===== config.mk =====
export PLATFORM = asap7
export DESIGN_NAME = lisa_mem_arbiter
export DESIGN_NICKNAME = d
export VERILOG_FILES = /design/src/rtl/lisa_mem_arbiter.sv
export SDC_FILE = /design/constraint.sdc
export NUM_CORES = 1
export LEC_CHECK = 0
export BUFFER_PORTS_ARGS = -buffer_cell BUFx2_ASAP7_75t_R
export CORE_AREA = 1.2 1.2 9.4 9.6
export CORNER = BC
export CTS_CLUSTER_SIZE = 28
export DETAILED_ROUTE_END_ITERATION = 12
export DIE_AREA = 0 0 10.6 10.8
export PLACE_DENSITY = 0.87
export SETUP_SLACK_MARGIN = 5.0
export SYNTH_ARGS = -nofsm -noshare
export SYNTH_HDL_FRONTEND = slang
export SYNTH_SLANG_ARGS = --single-unit

===== constraint.sdc =====
# times in ps, capacitances in fF
create_clock -name clk -period 325 [get_ports clk]
set_input_delay 16.25 -clock clk [delete_from_list [all_inputs] [get_ports clk]]
set_output_delay 16.25 -clock clk [all_outputs]
set_load 2 [all_outputs]

===== src/rtl/lisa_mem_arbiter.sv =====
// rtl/lisa_mem_arbiter.sv - two-port (fetch / load-store) arbiter onto one single-cycle-latency memory
//
// Purpose:
//   Shares one memory port between a fetch (IF) requester and a load/store (LS)
//   requester. Grants are combinational; read data comes back one cycle after the
//   grant and goes to whichever port owned that read.
//   Optional build macro: LISA_ARB_RR_EN selects round-robin arbitration on
//   contention. When it is undefined, LS always wins contention (fixed priority).
//
// Ports:
//   clk, rst_n                        clock, synchronous active-low reset
//   if_req/if_addr -> if_gnt          fetch request / grant
//   if_rvalid, if_rdata               fetch read response
//   ls_req/ls_we/ls_addr/ls_wdata     load/store request
//   ls_gnt, ls_rvalid, ls_rdata       load/store grant / read response
//   mem_addr/mem_write_en/mem_write_data, mem_read_data   shared memory port
//   conflict_cnt                      saturating count of cycles with both requests
module lisa_mem_arbiter #(
    parameter int ADDR_W = 16,
    parameter int DATA_W = 32
) (
    input  logic              clk,
    input  logic              rst_n,
    input  logic              if_req,
    input  logic [ADDR_W-1:0] if_addr,
    output logic              if_gnt,
    output logic              if_rvalid,
    output logic [DATA_W-1:0] if_rdata,
    input  logic              ls_req,
    input  logic              ls_we,
    input  logic [ADDR_W-1:0] ls_addr,
    input  logic [DATA_W-1:0] ls_wdata,
    output logic              ls_gnt,
    output logic              ls_rvalid,
    output logic [DATA_W-1:0] ls_rdata,
    output logic [ADDR_W-1:0] mem_addr,
    output logic              mem_write_en,
    output logic [DATA_W-1:0] mem_write_data,
    input  logic [DATA_W-1:0] mem_read_data,
    output logic [15:0]       conflict_cnt
);

    // Owner of the read response that returns in the next cycle.
    typedef enum logic [1:0] {
        OWN_NONE = 2'd0,
        OWN_IF   = 2'd1,
        OWN_LS   = 2'd2
    } owner_e;

    localparam logic WIN_IF = 1'b0;
    localparam logic WIN_LS = 1'b1;

    owner_e      owner_q, owner_d;
    logic        last_winner_q, last_winner_d;
    logic [15:0] conflict_cnt_q, conflict_cnt_d;
    logic        contention;
    logic        ls_wins;

    // Grant decision
    always_comb begin
        if_gnt     = 1'b0;
        ls_gnt     = 1'b0;
        contention = if_req & ls_req;
`ifdef LISA_ARB_RR_EN
        // Round-robin: on contention the port that did not win last time goes.
        ls_wins    = (last_winner_q == WIN_IF);
`else
        ls_wins    = 1'b1;
`endif
        if (rst_n) begin
            if (contention) begin
                ls_gnt = ls_wins;
                if_gnt = ~ls_wins;
            end else begin
                if_gnt = if_req;
                ls_gnt = ls_req;
            end
        end
    end

    // Shared memory port: everything is zero unless someone is granted.
    always_comb begin
        mem_addr       = '0;
        mem_write_en   = 1'b0;
        mem_write_data = '0;
        if (if_gnt) begin
            mem_addr = if_addr;
        end else if (ls_gnt) begin
            mem_addr       = ls_addr;
            mem_write_en   = ls_we;
            mem_write_data = ls_we ? ls_wdata : '0;
        end
    end

    // Next-state logic
    always_comb begin
        owner_d        = OWN_NONE;
        last_winner_d  = last_winner_q;
        conflict_cnt_d = conflict_cnt_q;
        if (if_gnt) begin
            owner_d       = OWN_IF;
            last_winner_d = WIN_IF;
        end else if (ls_gnt) begin
            // Stores produce no response, so they leave no owner behind.
            owner_d       = ls_we ? OWN_NONE : OWN_LS;
            last_winner_d = WIN_LS;
        end
        if (contention && (conflict_cnt_q != 16'hFFFF)) begin
            conflict_cnt_d = conflict_cnt_q + 16'd1;
        end
    end

    always_ff @(posedge clk) begin
        if (!rst_n) begin
            owner_q        <= OWN_NONE;
            last_winner_q  <= WIN_IF;
            conflict_cnt_q <= '0;
        end else begin
            owner_q        <= owner_d;
            last_winner_q  <= last_winner_d;
            conflict_cnt_q <= conflict_cnt_d;
        end
    end

    // Read response steering; rdata is held at zero when not valid.
    always_comb begin
        if_rvalid    = (owner_q == OWN_IF);
        ls_rvalid    = (owner_q == OWN_LS);
        if_rdata     = if_rvalid ? mem_read_data : '0;
        ls_rdata     = ls_rvalid ? mem_read_data : '0;
        conflict_cnt = conflict_cnt_q;
    end

endmodule


## Word level (Yosys, flattened, before mapping)

Cells that the tools add are included.

- Add/subtract/negate cells: 1
- Equality and inequality tests: 3
- Multiplexer cells: 16
- Bitwise gates (word level): 3
- Reductions and logical operators: 2

Operator list:

| cell | number |
|---|---|
| 32-bit 2-to-1 mux | 5 |
| 16-bit 2-to-1 mux | 2 |
| 16-bit by 1-bit adder with 16-bit output (second input constant) | 1 |
| 16-bit inequality test (second input constant) | 1 |
| 1-bit 2-to-1 mux | 8 |
| 3-bit OR reduction | 1 |
| 2-bit by 1-bit == test with 1-bit output (second input constant) | 1 |
| 2-bit == test (second input constant) | 1 |
| 2-bit 2-to-1 mux | 1 |
| 1-bit inverter | 2 |
| 1-bit bitwise AND | 1 |
| 1-bit logical AND | 1 |

- Register bits: 18

## Depth between registers and ports, before layout

Gate-level depths: netlist of the first run.

- Word-level depth: 5
- Depth in mapped cells: 5

## Worst setup path after synthesis of the first run

No wires, ideal clock.

- Path kind: reg-to-reg
- From: register conflict_cnt_q[0] (netlist: conflict_cnt[0])
- To: register conflict_cnt_q[1] (netlist: conflict_cnt[1])
- Setup time: 15.2 ps
- Data arrival time: 171.3 ps
- Path slack: 138.5 ps
- Stages on the path, launching flop included: 6
- Period minus slack after synthesis: 186.5 ps
- Path through: DFFHQNx1 OR4x1 OR4x2 BUFx6f NAND2x1 AND3x2

- Cells in the longest elaborated chain, start to end: 2
- Elaborated cells between the ends (all ways): 3
- Those cells by class: add/sub: 1; eq/ne: 1; reduce/logical: 1

RTL lines:

| what | line | source |
|---|---|---|
| start: declaration | 55 | `logic [15:0] conflict_cnt_q, conflict_cnt_d;` |
| start signal: assignment | 121 | `conflict_cnt_q <= conflict_cnt_d;` |
| branches (longest 2 deep; another with 16-bit by 1-bit adder with 16-bit output) | n/a |  |

Several ways; the timed one is not identified.
A chain may end at the register's enable or synchronous reset.

## Worst setup path after layout of the first run

- From: register owner_q[1]
- To: output ls_rdata[16]

- Cells in the longest elaborated chain, start to end: 2

RTL lines:

| what | line | source |
|---|---|---|
| start: declaration | 53 | `owner_e owner_q, owner_d;` |
| start signal: assignment | 119 | `owner_q <= owner_d;` |
| 2-bit == test | 128 | `ls_rvalid = (owner_q == OWN_LS);` |
| 32-bit 2-to-1 mux | 130 | `ls_rdata = ls_rvalid ? mem_read_data : '0;` |
| end: declaration | 35 | `output logic [DATA_W-1:0] ls_rdata,` |

Every way passes these cells.

==> metrics.md, run 1 <==
| Metric | Value |
|---|---|
| Status | `complete, no violations` |
| First-pass GRT wire length | `1.58 mm` |
| Total CTS buffers | `3` |
| Worst min path class | `in -> reg` |
| Clock skew | `3.09 ps` |
| Switching share of power | `31.8%` |
| Final period util | `81.4%` |
| Initial Util | `38.7%` |
| CP startpoint kind | `flip-flop` |
| GRT Total Usage | `10.6%` |
| Input/output buffers | `233` |
| R2R depth | `4` |
| DRC Markers | `0` |
| Total wire length | `1.09 mm` |
| Req. time, crit path | `309 ps` |
| Syn. warnings | `1` |
| Setup tns final | `0 ps` |
| CP Capture Type | `primary output` |
| Combinational power share | `41.7%` |
| Endpoints failing setup | `0` |
| Die width | `10.6 um` |
| Gate Count Post-Synth | `248` |
| WHS Path Cells | `3` |
| Synthesized area per cell | `0.103 um2` |
| Layout cell share with drive strength beyond 1 | `62.2%` |
| Crit path kind | `reg -> out` |
| Core ar. | `66.0 um2` |
| Max-cap violation count | `0` |
| HPWL Detailed | `934 um` |
| WL/cell | `2.07 um` |
| Bufs on Longest Clock Path | `2` |
| Antenna viol nets, final | `0` |
| Internal power | `155 uW` |
| Mapped Nets | `349` |
| Nets | `568` |
| Post-CTS Resized | `0` |
| Least-Margin Pin Slew | `165 ps` |
| Clock share of power | `21.0%` |
| PnR Total Power | `227 uW` |
| CP Max Fanout | `34` |
| Final Util | `65.4%` |
| Seq pwr share | `37.3%` |
| Ports | `234` |
| Placement Rows | `30` |
| RePlAce Congestion | `0.584` |
| Die Span Y | `10.8 um` |
| Synth Cell Area | `25.5 um2` |
| Initial DRC Count | `161` |
| CTS root buf | `BUFx2` |
| Register area share after synthesis | `20.6%` |
| CTS tree | `done` |
| FF+latch count, synth | `18` |
| Antenna cells | `0` |
| Most common cell after layout, fill and taps aside | `BUFx2` |
| Most frequent cells in the layout | `BUFx2 (238), AND3x1 (72), AND2x2 (41)` |
| Finished Layout Cells | `526` |
| P_leak | `28.9 nW` |
| PwrDens | `5260 mW/mm2` |
| Pre-antenna DRT Iters | `4` |
| Vias in the first global route | `3233` |
| Top FF cell, synth | `DFFHQNx1` |
| Pin count of the biggest net entering global routing | `35` |
| Min cycle time layout | `265 ps` |
| Max-slew violation count | `0` |
| Library cells used by synthesis | `24` |
| DIE AREA | `114 um2` |
| Fin Hold WS | `5.78 ps` |
| CTS clk-pin slew, worst paths | `25 ps` |
| Largest cells by area after synthesis | `AND3x1 (25%), DFFHQNx1 (21%), AND2x2 (14%), AO32x1 (7.3%), BUFx2 (6.3%)` |
| Net Sw Power | `72.1 uW` |
| H-tree lvl count | `1` |
| Vias/cell | `6.50` |
| Ys async rst share | `0%` |
| Cell taking the most area after synthesis | `AND3x1` |
| Total grt overflow | `0` |
| Worst skew pair latency | `34 ps` |
| F_max | `3.78 GHz` |
| Area Overhead vs Synth | `69.1%` |
| Crit path DAT | `248 ps` |
| CTS sink cnt | `18` |
| Share of the synthesized area in the top cell type | `24.7%` |
| Placed cell count | `520` |
| Maximum vdd ir drop | `1370 uV` |
| Max-slew headroom | `48.5%` |
| Detailed-route via count | `3420` |
| RSZ-0062 raised after global routing | `false` |
| Final Hold Viols | `0` |
[cell usage after synthesis (all sizes together) (4+ instances only)]
| cell type | instances |
|---|---|
| DFFHQN | 18 |
| INV | 23 |
| AND3 | 74 |
| OR3 | 5 |
| OR4 | 9 |
| NAND2 | 6 |
| AND2 | 41 |
| NOR2 | 4 |
| BUF | 23 |
| AO32 | 16 |
| AO21 | 9 |
| AOI21 | 4 |
[per-stage QoR]
step | setup slack [ps] | cell area (um2)
finish | 60.3 | 43.2
global route | 52.4 | 43.2
CTS | 66.4 | 43.2
detailed placement | 107 | 42.7
global placement | 107 | 42.7
floorplan | 138 | 25.5
[critical path, stage by stage, from the launching register on]
cell and delay (ps):
DFFHQNx1 37, BUFx3 32, INVx1 83, AND3x1 35, BUFx2 17
[power groups by stage]
stage	sequential (mW)	combinational (mW)	clock [mW]
2_1_floorplan	0.0882	0.0435	0
3_3_place_gp	0.0881	0.0931	0
3_5_place_dp	0.0881	0.0940	0
4_1_cts	0.0847	0.0947	0.0478
5_1_grt	0.0848	0.0984	0.0508
6_report	0.0847	0.0946	0.0477
[per-layer routing]
layer	wire [um]	vias up	track usage (%)
M5	117	0	4.34
M4	206	102	7.55
M1	-	1320	-
M6	0	0	0
M3	436	342	19.6
M2	328	1656	20.8
M7	0	-	0
[flip-flops by register name, indices dropped and copies added (netlist names)]
name,flops
conflict_cnt,16
owner_q,2
[what timing repair did]
action,in CTS,in global routing
setup buffers,0,0
hold endpoints to repair,2,0
endpoints found under the setup margin,0,0
hold buffers,2,0
[area by class of cell]
type	count	area (um2)
fill	388	22.9
multi-input combinational	184	17.5
timing repair buffer	237	17.3
sequential	18	5.25
tap	60	1.75
inverter	23	1.01
clock buffer	4	0.335
[logic make-up after synthesis]
kind of cell / after synthesis / share of synthesized area (%)
buffers and inverters: 46 / 10.8
flip-flops: 18 / 20.6
AND/OR/NAND/NOR: 149 / 53.5
AO/OA/AOI/OAI: 35 / 15.2
[path summary, 6_finish.rpt]
| check | start | endpoint | slack, ps |
|---|---|---|---|
| setup / recovery | owner_q[1] | ls_rdata[16] | 60 |
| hold / removal | if_req | owner_q[0] | 6 |
| setup reg to reg | conflict_cnt[2] | conflict_cnt[1] | 124 |
| hold reg to reg | conflict_cnt[4] | conflict_cnt[4] | 40 |
(Power assumes the default switching activity.)
==> run 2: changes to the inputs <==
Settings changed: ABC_AREA set to 1, CORE_AREA 1.2 1.2 9.4 9.6 to 1.2 1.2 10.7 10.9, DIE_AREA 0 0 10.6 10.8 to 0 0 11.9 12.1, PLACE_DENSITY 0.87 to 0.77.
Clock period 325 ps to 210 ps, I/O delays scaled along.
==> metrics.md, run 2 <==
| Metric | Value |
|---|---|
| Status | `complete, no violations` |
| Syn. warnings | `1 (unchanged)` |
| Post-synth top cells | `AND3x1 (101), NOR2x1 (33), INVx1 (30), BUFx2 (24), NAND2x1 (22)` |
| Gate Count Post-Synth | `297 (+20%)` |
| Total grt overflow | `0 (unchanged)` |
| WL/cell | `2.13 um (+3.0%)` |
| Top-count cell post-synth | `AND3x1` |
| Input/output buffers | `233 (unchanged)` |
| Min cycle time layout | `183 ps` |
| Antenna cells | `0 (unchanged)` |
| Combinational power share | `43.4% (+1.7 points)` |
| Most common cell after layout, fill and taps aside | `BUFx2` |
| Crit path kind | `reg -> reg` |
| Die width | `11.9 um (+12%)` |
| Top FF cell, synth | `DFFHQNx1` |
| DIE AREA | `144 um2 (+26%)` |
| PwrDens | `7440 mW/mm2 (+42%)` |
| Endpoints failing setup | `0 (unchanged)` |
| Least-Margin Pin Slew | `85.5 ps (-79.2 ps)` |
| Worst min path class | `in -> reg` |
| Pre-antenna DRT Iters | `5 (+1)` |
| Initial Util | `34.1% (-4.6 points)` |
| Vias in the first global route | `3545 (+9.7%)` |
| CP Capture Type | `flip-flop` |
| CTS root buf | `BUFx2` |
| Net Sw Power | `123 uW (+71%)` |
| Largest cells by area after synthesis | `AND3x1 (29%), DFFHQNx1 (17%), NOR2x1 (9.5%), NAND2x1 (6.3%), AO32x1 (6.1%)` |
| Total CTS buffers | `3 (unchanged)` |
| DRC Markers | `0 (unchanged)` |
| DP Area | `48.3 um2 (+13%)` |
| H-tree lvl count | `1 (unchanged)` |
| Clock share of power | `20.3% (-0.7 points)` |
| CP startpoint kind | `flip-flop` |
| Final Cell Area | `48.9 um2 (+13%)` |
| Nets | `622 (+9.5%)` |
| HPWL Detailed | `1.08 mm (+16%)` |
| Maximum vdd ir drop | `2180 uV (+59%)` |
| Max-slew violation count | `0 (unchanged)` |
| Post-CTS setup buffer count | `0 (unchanged)` |
| Most frequent cells in the layout | `BUFx2 (239), AND3x1 (101), NOR2x1 (33)` |
| Clock skew | `2.27 ps (-0.819 ps)` |
| Register area share after synthesis | `17.3% (-3.3 points)` |
| Total wire length | `1.26 mm (+16%)` |
| Synthesized area per cell | `0.102 um2 (-0.52%)` |
| Switching share of power | `33.8% (+2.1 points)` |
| F_max | `5.47 GHz` |
| Antenna viol nets, final | `0 (unchanged)` |
| CTS clk-pin slew, worst paths | `24 ps (about the same)` |
| Setup tns final | `0 ps (unchanged)` |
| Post-CTS Resized | `0 (unchanged)` |
| P_leak | `30.7 nW (+6.3%)` |
| Final period util | `87.1%` |
| CTS tree | `done` |
| Detailed-route via count | `3786 (+11%)` |
| Worst skew pair latency | `34 ps (about the same)` |
| Die Span Y | `12.1 um (+12%)` |
| Synth Cell Area | `30.4 um2 (+19%)` |
| RePlAce Congestion | `0.587 (+0.57%)` |
| Ports | `234 (unchanged)` |
| Seq pwr share | `36.3% (-1.0 points)` |
| Layout cell share with drive strength beyond 1 | `50.6% (-12 points)` |
| GRT Total Usage | `9.64% (-1.0 points)` |
| First-pass GRT wire length | `1.81 mm (+15%)` |
| Library cells used by synthesis | `20 (-17%)` |
| Final Hold Viols | `0 (unchanged)` |
| Crit path DAT | `207 ps (-42 ps)` |
| Ys async rst share | `0% (unchanged)` |
| Pin count of the biggest net entering global routing | `35 (unchanged)` |
| Share of the synthesized area in the top cell type | `29.1% (+4.4 points)` |
| Mapped Nets | `398 (+14%)` |
| Vias/cell | `6.42 (-1.3%)` |
| Max-cap violation count | `0 (unchanged)` |
| Placement Rows | `35 (+17%)` |
| RSZ-0062 raised after global routing | `false` |
| CTS sink cnt | `18 (unchanged)` |
| Max-slew headroom | `73.3% (+25 points)` |
| Req. time, crit path | `234 ps (-75 ps)` |
| Initial DRC Count | `147 (-8.7%)` |
| Bufs on Longest Clock Path | `2 (unchanged)` |
| CP Max Fanout | `6 (-82%)` |
| Core ar. | `89.3 um2 (+35%)` |
| Largest register FFs | `16 (unchanged)` |
| FF+latch count, synth | `18 (unchanged)` |
| Cell taking the most area after synthesis | `AND3x1` |
| Internal power | `241 uW (+55%)` |
| Area Overhead vs Synth | `60.6%` |
## run 2: cell types whose count changed in the layout (fill, tap and decap cells not counted), moves of 4 or more
cell / delta
NOR2x1: +29
BUFx3: +5
NAND2x1: +16
INVx1: +7
OAI21x1: +5
OR3x1: -5
AND2x2: -37
AND3x1: +29
OR4x1: -8
NAND3x1: +4
NOR3x1: +4
AOI21x1: +9
NOR2x2: +5
## run 2: power groups by stage
stage	clock network, mW	registers, mW	logic [mW]
after floorplan	0	0.138	0.0765
after global placement	0	0.137	0.156
after detailed placement	0	0.137	0.157
after CTS	0.0748	0.132	0.158
after global routing	0.0785	0.132	0.164
final	0.0739	0.132	0.158
## run 2: path summary, 6_finish.rpt
| kind | from | to | slack, ps | cells past startpoint |
|---|---|---|---|---|
| worst max-delay path | conflict_cnt[0] | conflict_cnt[9] | 27 | 6 |
| worst min register to register | conflict_cnt[15] | conflict_cnt[15] | 41 | 1 |
| worst max register to register | conflict_cnt[0] | conflict_cnt[9] | 27 | 6 |
| worst min-delay path | ls_req | owner_q[0] | 4 | 4 |
## run 2: routing by layer
metal,share of wire (%),wire (um),global-route usage [%],up-vias
M5,8.1,102,4.74,0
M2,31,395,19.9,1842
M7,0,0,0,-
M6,0,0,0,0
M1,-,-,-,1466
M4,16,198,4.25,118
M3,45,561,18.3,360
## run 2: repair_timing
item | in CTS | in global routing
setup endpoints to repair | 0 | 0
hold buffers | 3 | 0
endpoints found under the hold margin | 1 | 0
## run 2: logic make-up after synthesis
kind of cell,Yosys count,share of synthesized area [%]
and+or+nand+nor,178,54.9
xor gates and xnor gates,3,1.63
DFF,18,17.3
buffers and inverters,55,10.3
AOI/OAI and AO/OA,43,15.9
## run 2: stage by stage
stage	power, mW	instances	hold WS (ps)	worst slack (ps)	utilization (%)
6_report	0.364	590	4.14	27.1	54.7
5_1_grt	0.374	590	3.88	20.6	54.7
3_5_place_dp	0.294	583	26.4	24.3	54.1
2_1_floorplan	0.214	297	11.0	35.8	-
3_3_place_gp	0.293	583	26.1	27.2	54.1
4_1_cts	0.365	590	4.15	27.2	54.7
## run 2: area by class of cell
| class | instances | area, um2 |
|---|---|---|
| Sequential cell | 18 | 5.25 |
| Inverter | 31 | 1.39 |
| Fill cell | 486 | 40.4 |
| Multi-Input combinational cell | 224 | 22.0 |
| Timing Repair Buffer | 243 | 17.8 |
| Clock buffer | 4 | 0.335 |
| Tap cell | 70 | 2.04 |
## run 2: critical path, cell delays in order, from the launching register on
cell	delay [ps]
DFFHQNx1	53
NOR2x2	20
NAND2x2	23
NOR2x2	19
AOI21x1	30
OAI21x1	15
AOI21x1	10
==> run 3: changes to the inputs <==
Settings changed: CELL_PAD_IN_SITES_DETAIL_PLACEMENT set to 1, CELL_PAD_IN_SITES_GLOBAL_PLACEMENT set to 2, CORE_AREA 1.2 1.2 10.7 10.9 to 1.2 1.2 14.7 14.9, DIE_AREA 0 0 11.9 12.1 to 0 0 15.9 16.1, PLACE_DENSITY 0.77 to not set, PLACE_DENSITY_LB_ADDON set to 0.1.
==> metrics.md, run 3 (synthesis gave the netlist of run 2 again) <==
| Metric | Value |
|---|---|
| Status | `complete, no violations` |
| Core ar. | `182 um2 (+100%)` |
| HP Start | `ls_req` |
| Worst skew pair latency | `39 ps (+5 ps)` |
| DP Area | `49.3 um2 (+2.0%)` |
| Setup tns final | `0 ps (unchanged)` |
| CTS root buf | `BUFx4` |
| Initial DRC Count | `85 (-42%)` |
| Req. time, crit path | `238 ps (+4 ps)` |
| Net Sw Power | `127 uW (+3.4%)` |
| PwrDens | `7670 mW/mm2 (+3.1%)` |
| Switching share of power | `33.1% (-0.69 points)` |
| Crit path kind | `reg -> reg` |
| Slowest CP cell | `DFFHQNx1` |
| Antenna viol nets, final | `0 (unchanged)` |
| Post-CTS Resized | `0 (unchanged)` |
| Clock skew | `1.65 ps (-0.620 ps)` |
| CP Capture Type | `flip-flop` |
| RR Startpoint | `conflict_cnt[0]` |
| Crit path buffers/inverters | `0 (unchanged)` |
| R2R Path End | `conflict_cnt[9]` |
| Seq pwr share | `34.5% (-1.8 points)` |
| P_leak | `31.0 nW (+0.97%)` |
| Max-slew violation count | `0 (unchanged)` |
| Crit path DAT | `210 ps (+3 ps)` |
| Setup crit end | `conflict_cnt[9]` |
| Die width | `15.9 um (+34%)` |
| Largest register FFs | `16 (unchanged)` |
| Die Span Y | `16.1 um (+33%)` |
| Vias in the first global route | `3647 (+2.9%)` |
| Post-CTS setup buffer count | `0 (unchanged)` |
| Worst min path class | `in -> reg` |
| Least-Margin Pin Slew | `91.2 ps (+5.67 ps)` |
| Detailed-route via count | `3677 (-2.9%)` |
| Most frequent cells in the layout | `BUFx2 (237), AND3x1 (101), NOR2x1 (33)` |
| CP startpoint kind | `flip-flop` |
| Final Hold Viols | `0 (unchanged)` |
| Final Cell Area | `50.0 um2 (+2.3%)` |
| Min cycle time layout | `182 ps (-0.897 ps)` |
| Reg2reg setup slack | `28 ps (about the same)` |
| M2 WL | `516 um (+31%)` |
| Initial Util | `16.8% (-17 points)` |
| WL M4 | `176 um (-11%)` |
| Area Overhead vs Synth | `64.3%` |
| R2R depth | `6 (unchanged)` |
| Maximum vdd ir drop | `2340 uV (+7.3%)` |
| M3 wire len | `599 um (+6.8%)` |
| Pin count of the biggest net entering global routing | `35 (unchanged)` |
| Clock share of power | `24.0% (+3.7 points)` |
| Placement Rows | `50 (+43%)` |
| Final period util | `86.7% (-0.43 points)` |
| GRT Total Usage | `6.56% (-3.1 points)` |
| Pre-antenna DRT Iters | `3 (-2)` |
| H-tree lvl count | `1 (unchanged)` |
| Vias/cell | `5.91 (-7.9%)` |
| CTS tree | `done` |
| Max-cap violation count | `0 (unchanged)` |
| Crit path max-delay family | `simple AND/OR/NAND/NOR gates` |
| CP Max Fanout | `6 (unchanged)` |
| Instance count on the critical path | `6 (unchanged)` |
| Max-slew headroom | `71.5% (-1.8 points)` |
| Endpoints failing setup | `0 (unchanged)` |
| First-pass GRT wire length | `2.11 mm (+17%)` |
| CTS sink cnt | `18 (unchanged)` |
| RePlAce Congestion | `0.543 (-7.4%)` |
| Worst Setup SP | `conflict_cnt[0]` |
| Total CTS buffers | `3 (unchanged)` |
| Layout cell share with drive strength beyond 1 | `50.8% (+0.19 points)` |
| CP Cell Sequence | `NOR2x2, NAND2x2, NOR2x2, AOI21x1, OAI21x1, AOI21x1` |
| HPWL Detailed | `1.24 mm (+15%)` |
| Bufs on Longest Clock Path | `2 (unchanged)` |
| Total grt overflow | `0 (unchanged)` |
| Top sig layer | `M5` |
| WL/cell | `2.36 um (+11%)` |
| CTS clk-pin slew, worst paths | `17 ps (-7 ps)` |
| Most common cell after layout, fill and taps aside | `BUFx2` |
| Max incr delay on CP | `52 ps (-2 ps)` |
| DIE AREA | `256 um2 (+78%)` |
| Internal power | `256 uW (+6.6%)` |
| Cts hold-fix bufs | `4 (+1)` |
| DRC Markers | `0 (unchanged)` |
| Input/output buffers | `233 (unchanged)` |
| RSZ-0062 raised after global routing | `false` |
| Combinational power share | `41.5% (-1.9 points)` |
| PnR Total Power | `384 uW (+5.5%)` |
| F_max | `5.49 GHz (+0.49%)` |
| Total wire length | `1.47 mm (+17%)` |
| Nets | `624 (+0.32%)` |
| Ports | `234 (unchanged)` |
| Antenna cells | `0 (unchanged)` |
-- run 3: changes by cell type in the layout (fill, tap and decap cells not counted), sizes merged --
| cell | delta |
|---|---|
| BUF | +2 |
-- run 3: layer usage --
layer  track usage, %  vias to the layer above
M3               11.9                      267
M1                  -                     1470
M6                  0                        0
M4               3.01                      149
M5               4.24                        0
M7                  0                        -
M2               13.3                     1791
-- run 3: final cells by class --
type,instances,area (um2)
fill,1135,132
sequential,18,5.25
tap,100,2.92
multi-input combinational,224,22.0
inverter,31,1.39
timing repair buffer,245,18.0
clock buffer,4,0.423
-- run 3: worst min-delay path by stage --
stage	endpoint	slack, ps	cells after the start
5_1_grt	owner_q[1]	8	3
4_1_cts	owner_q[1]	8	3
3_3_place_gp	owner_q[0]	27	2
3_5_place_dp	owner_q[0]	27	2
2_1_floorplan	owner_q[0]	11	1
6_report	owner_q[1]	9	3
-- run 3: stage by stage --
stage / hold slack, ps / setup WS [ps] / utilization, % / cells
after floorplan: 11.0 / 35.8 / - / 297
after global placement: 26.9 / 24.2 / 27.1 / 614
after detailed placement: 27.0 / 21.9 / 27.1 / 614
after CTS: 8.22 / 26.8 / 27.5 / 622
after global routing: 7.85 / 19.0 / 27.5 / 622
final: 8.79 / 28.0 / 27.5 / 622
-- run 3: power by group through the flow --
stage	clock [mW]	sequential [mW]	combinational [mW]
finish	0.0919	0.132	0.159
global route	0.0979	0.132	0.168
detailed placement	0	0.137	0.160
floorplan	0	0.138	0.0765
global placement	0	0.137	0.159
CTS	0.0936	0.132	0.161
-- run 3: worst reg2reg max path, stage by stage (launching register included) --
cell      delay (ps)
DFFHQNx1          52
NOR2x2            20
NAND2x2           22
NOR2x2            19
AOI21x1           31
OAI21x1           16
AOI21x1           10
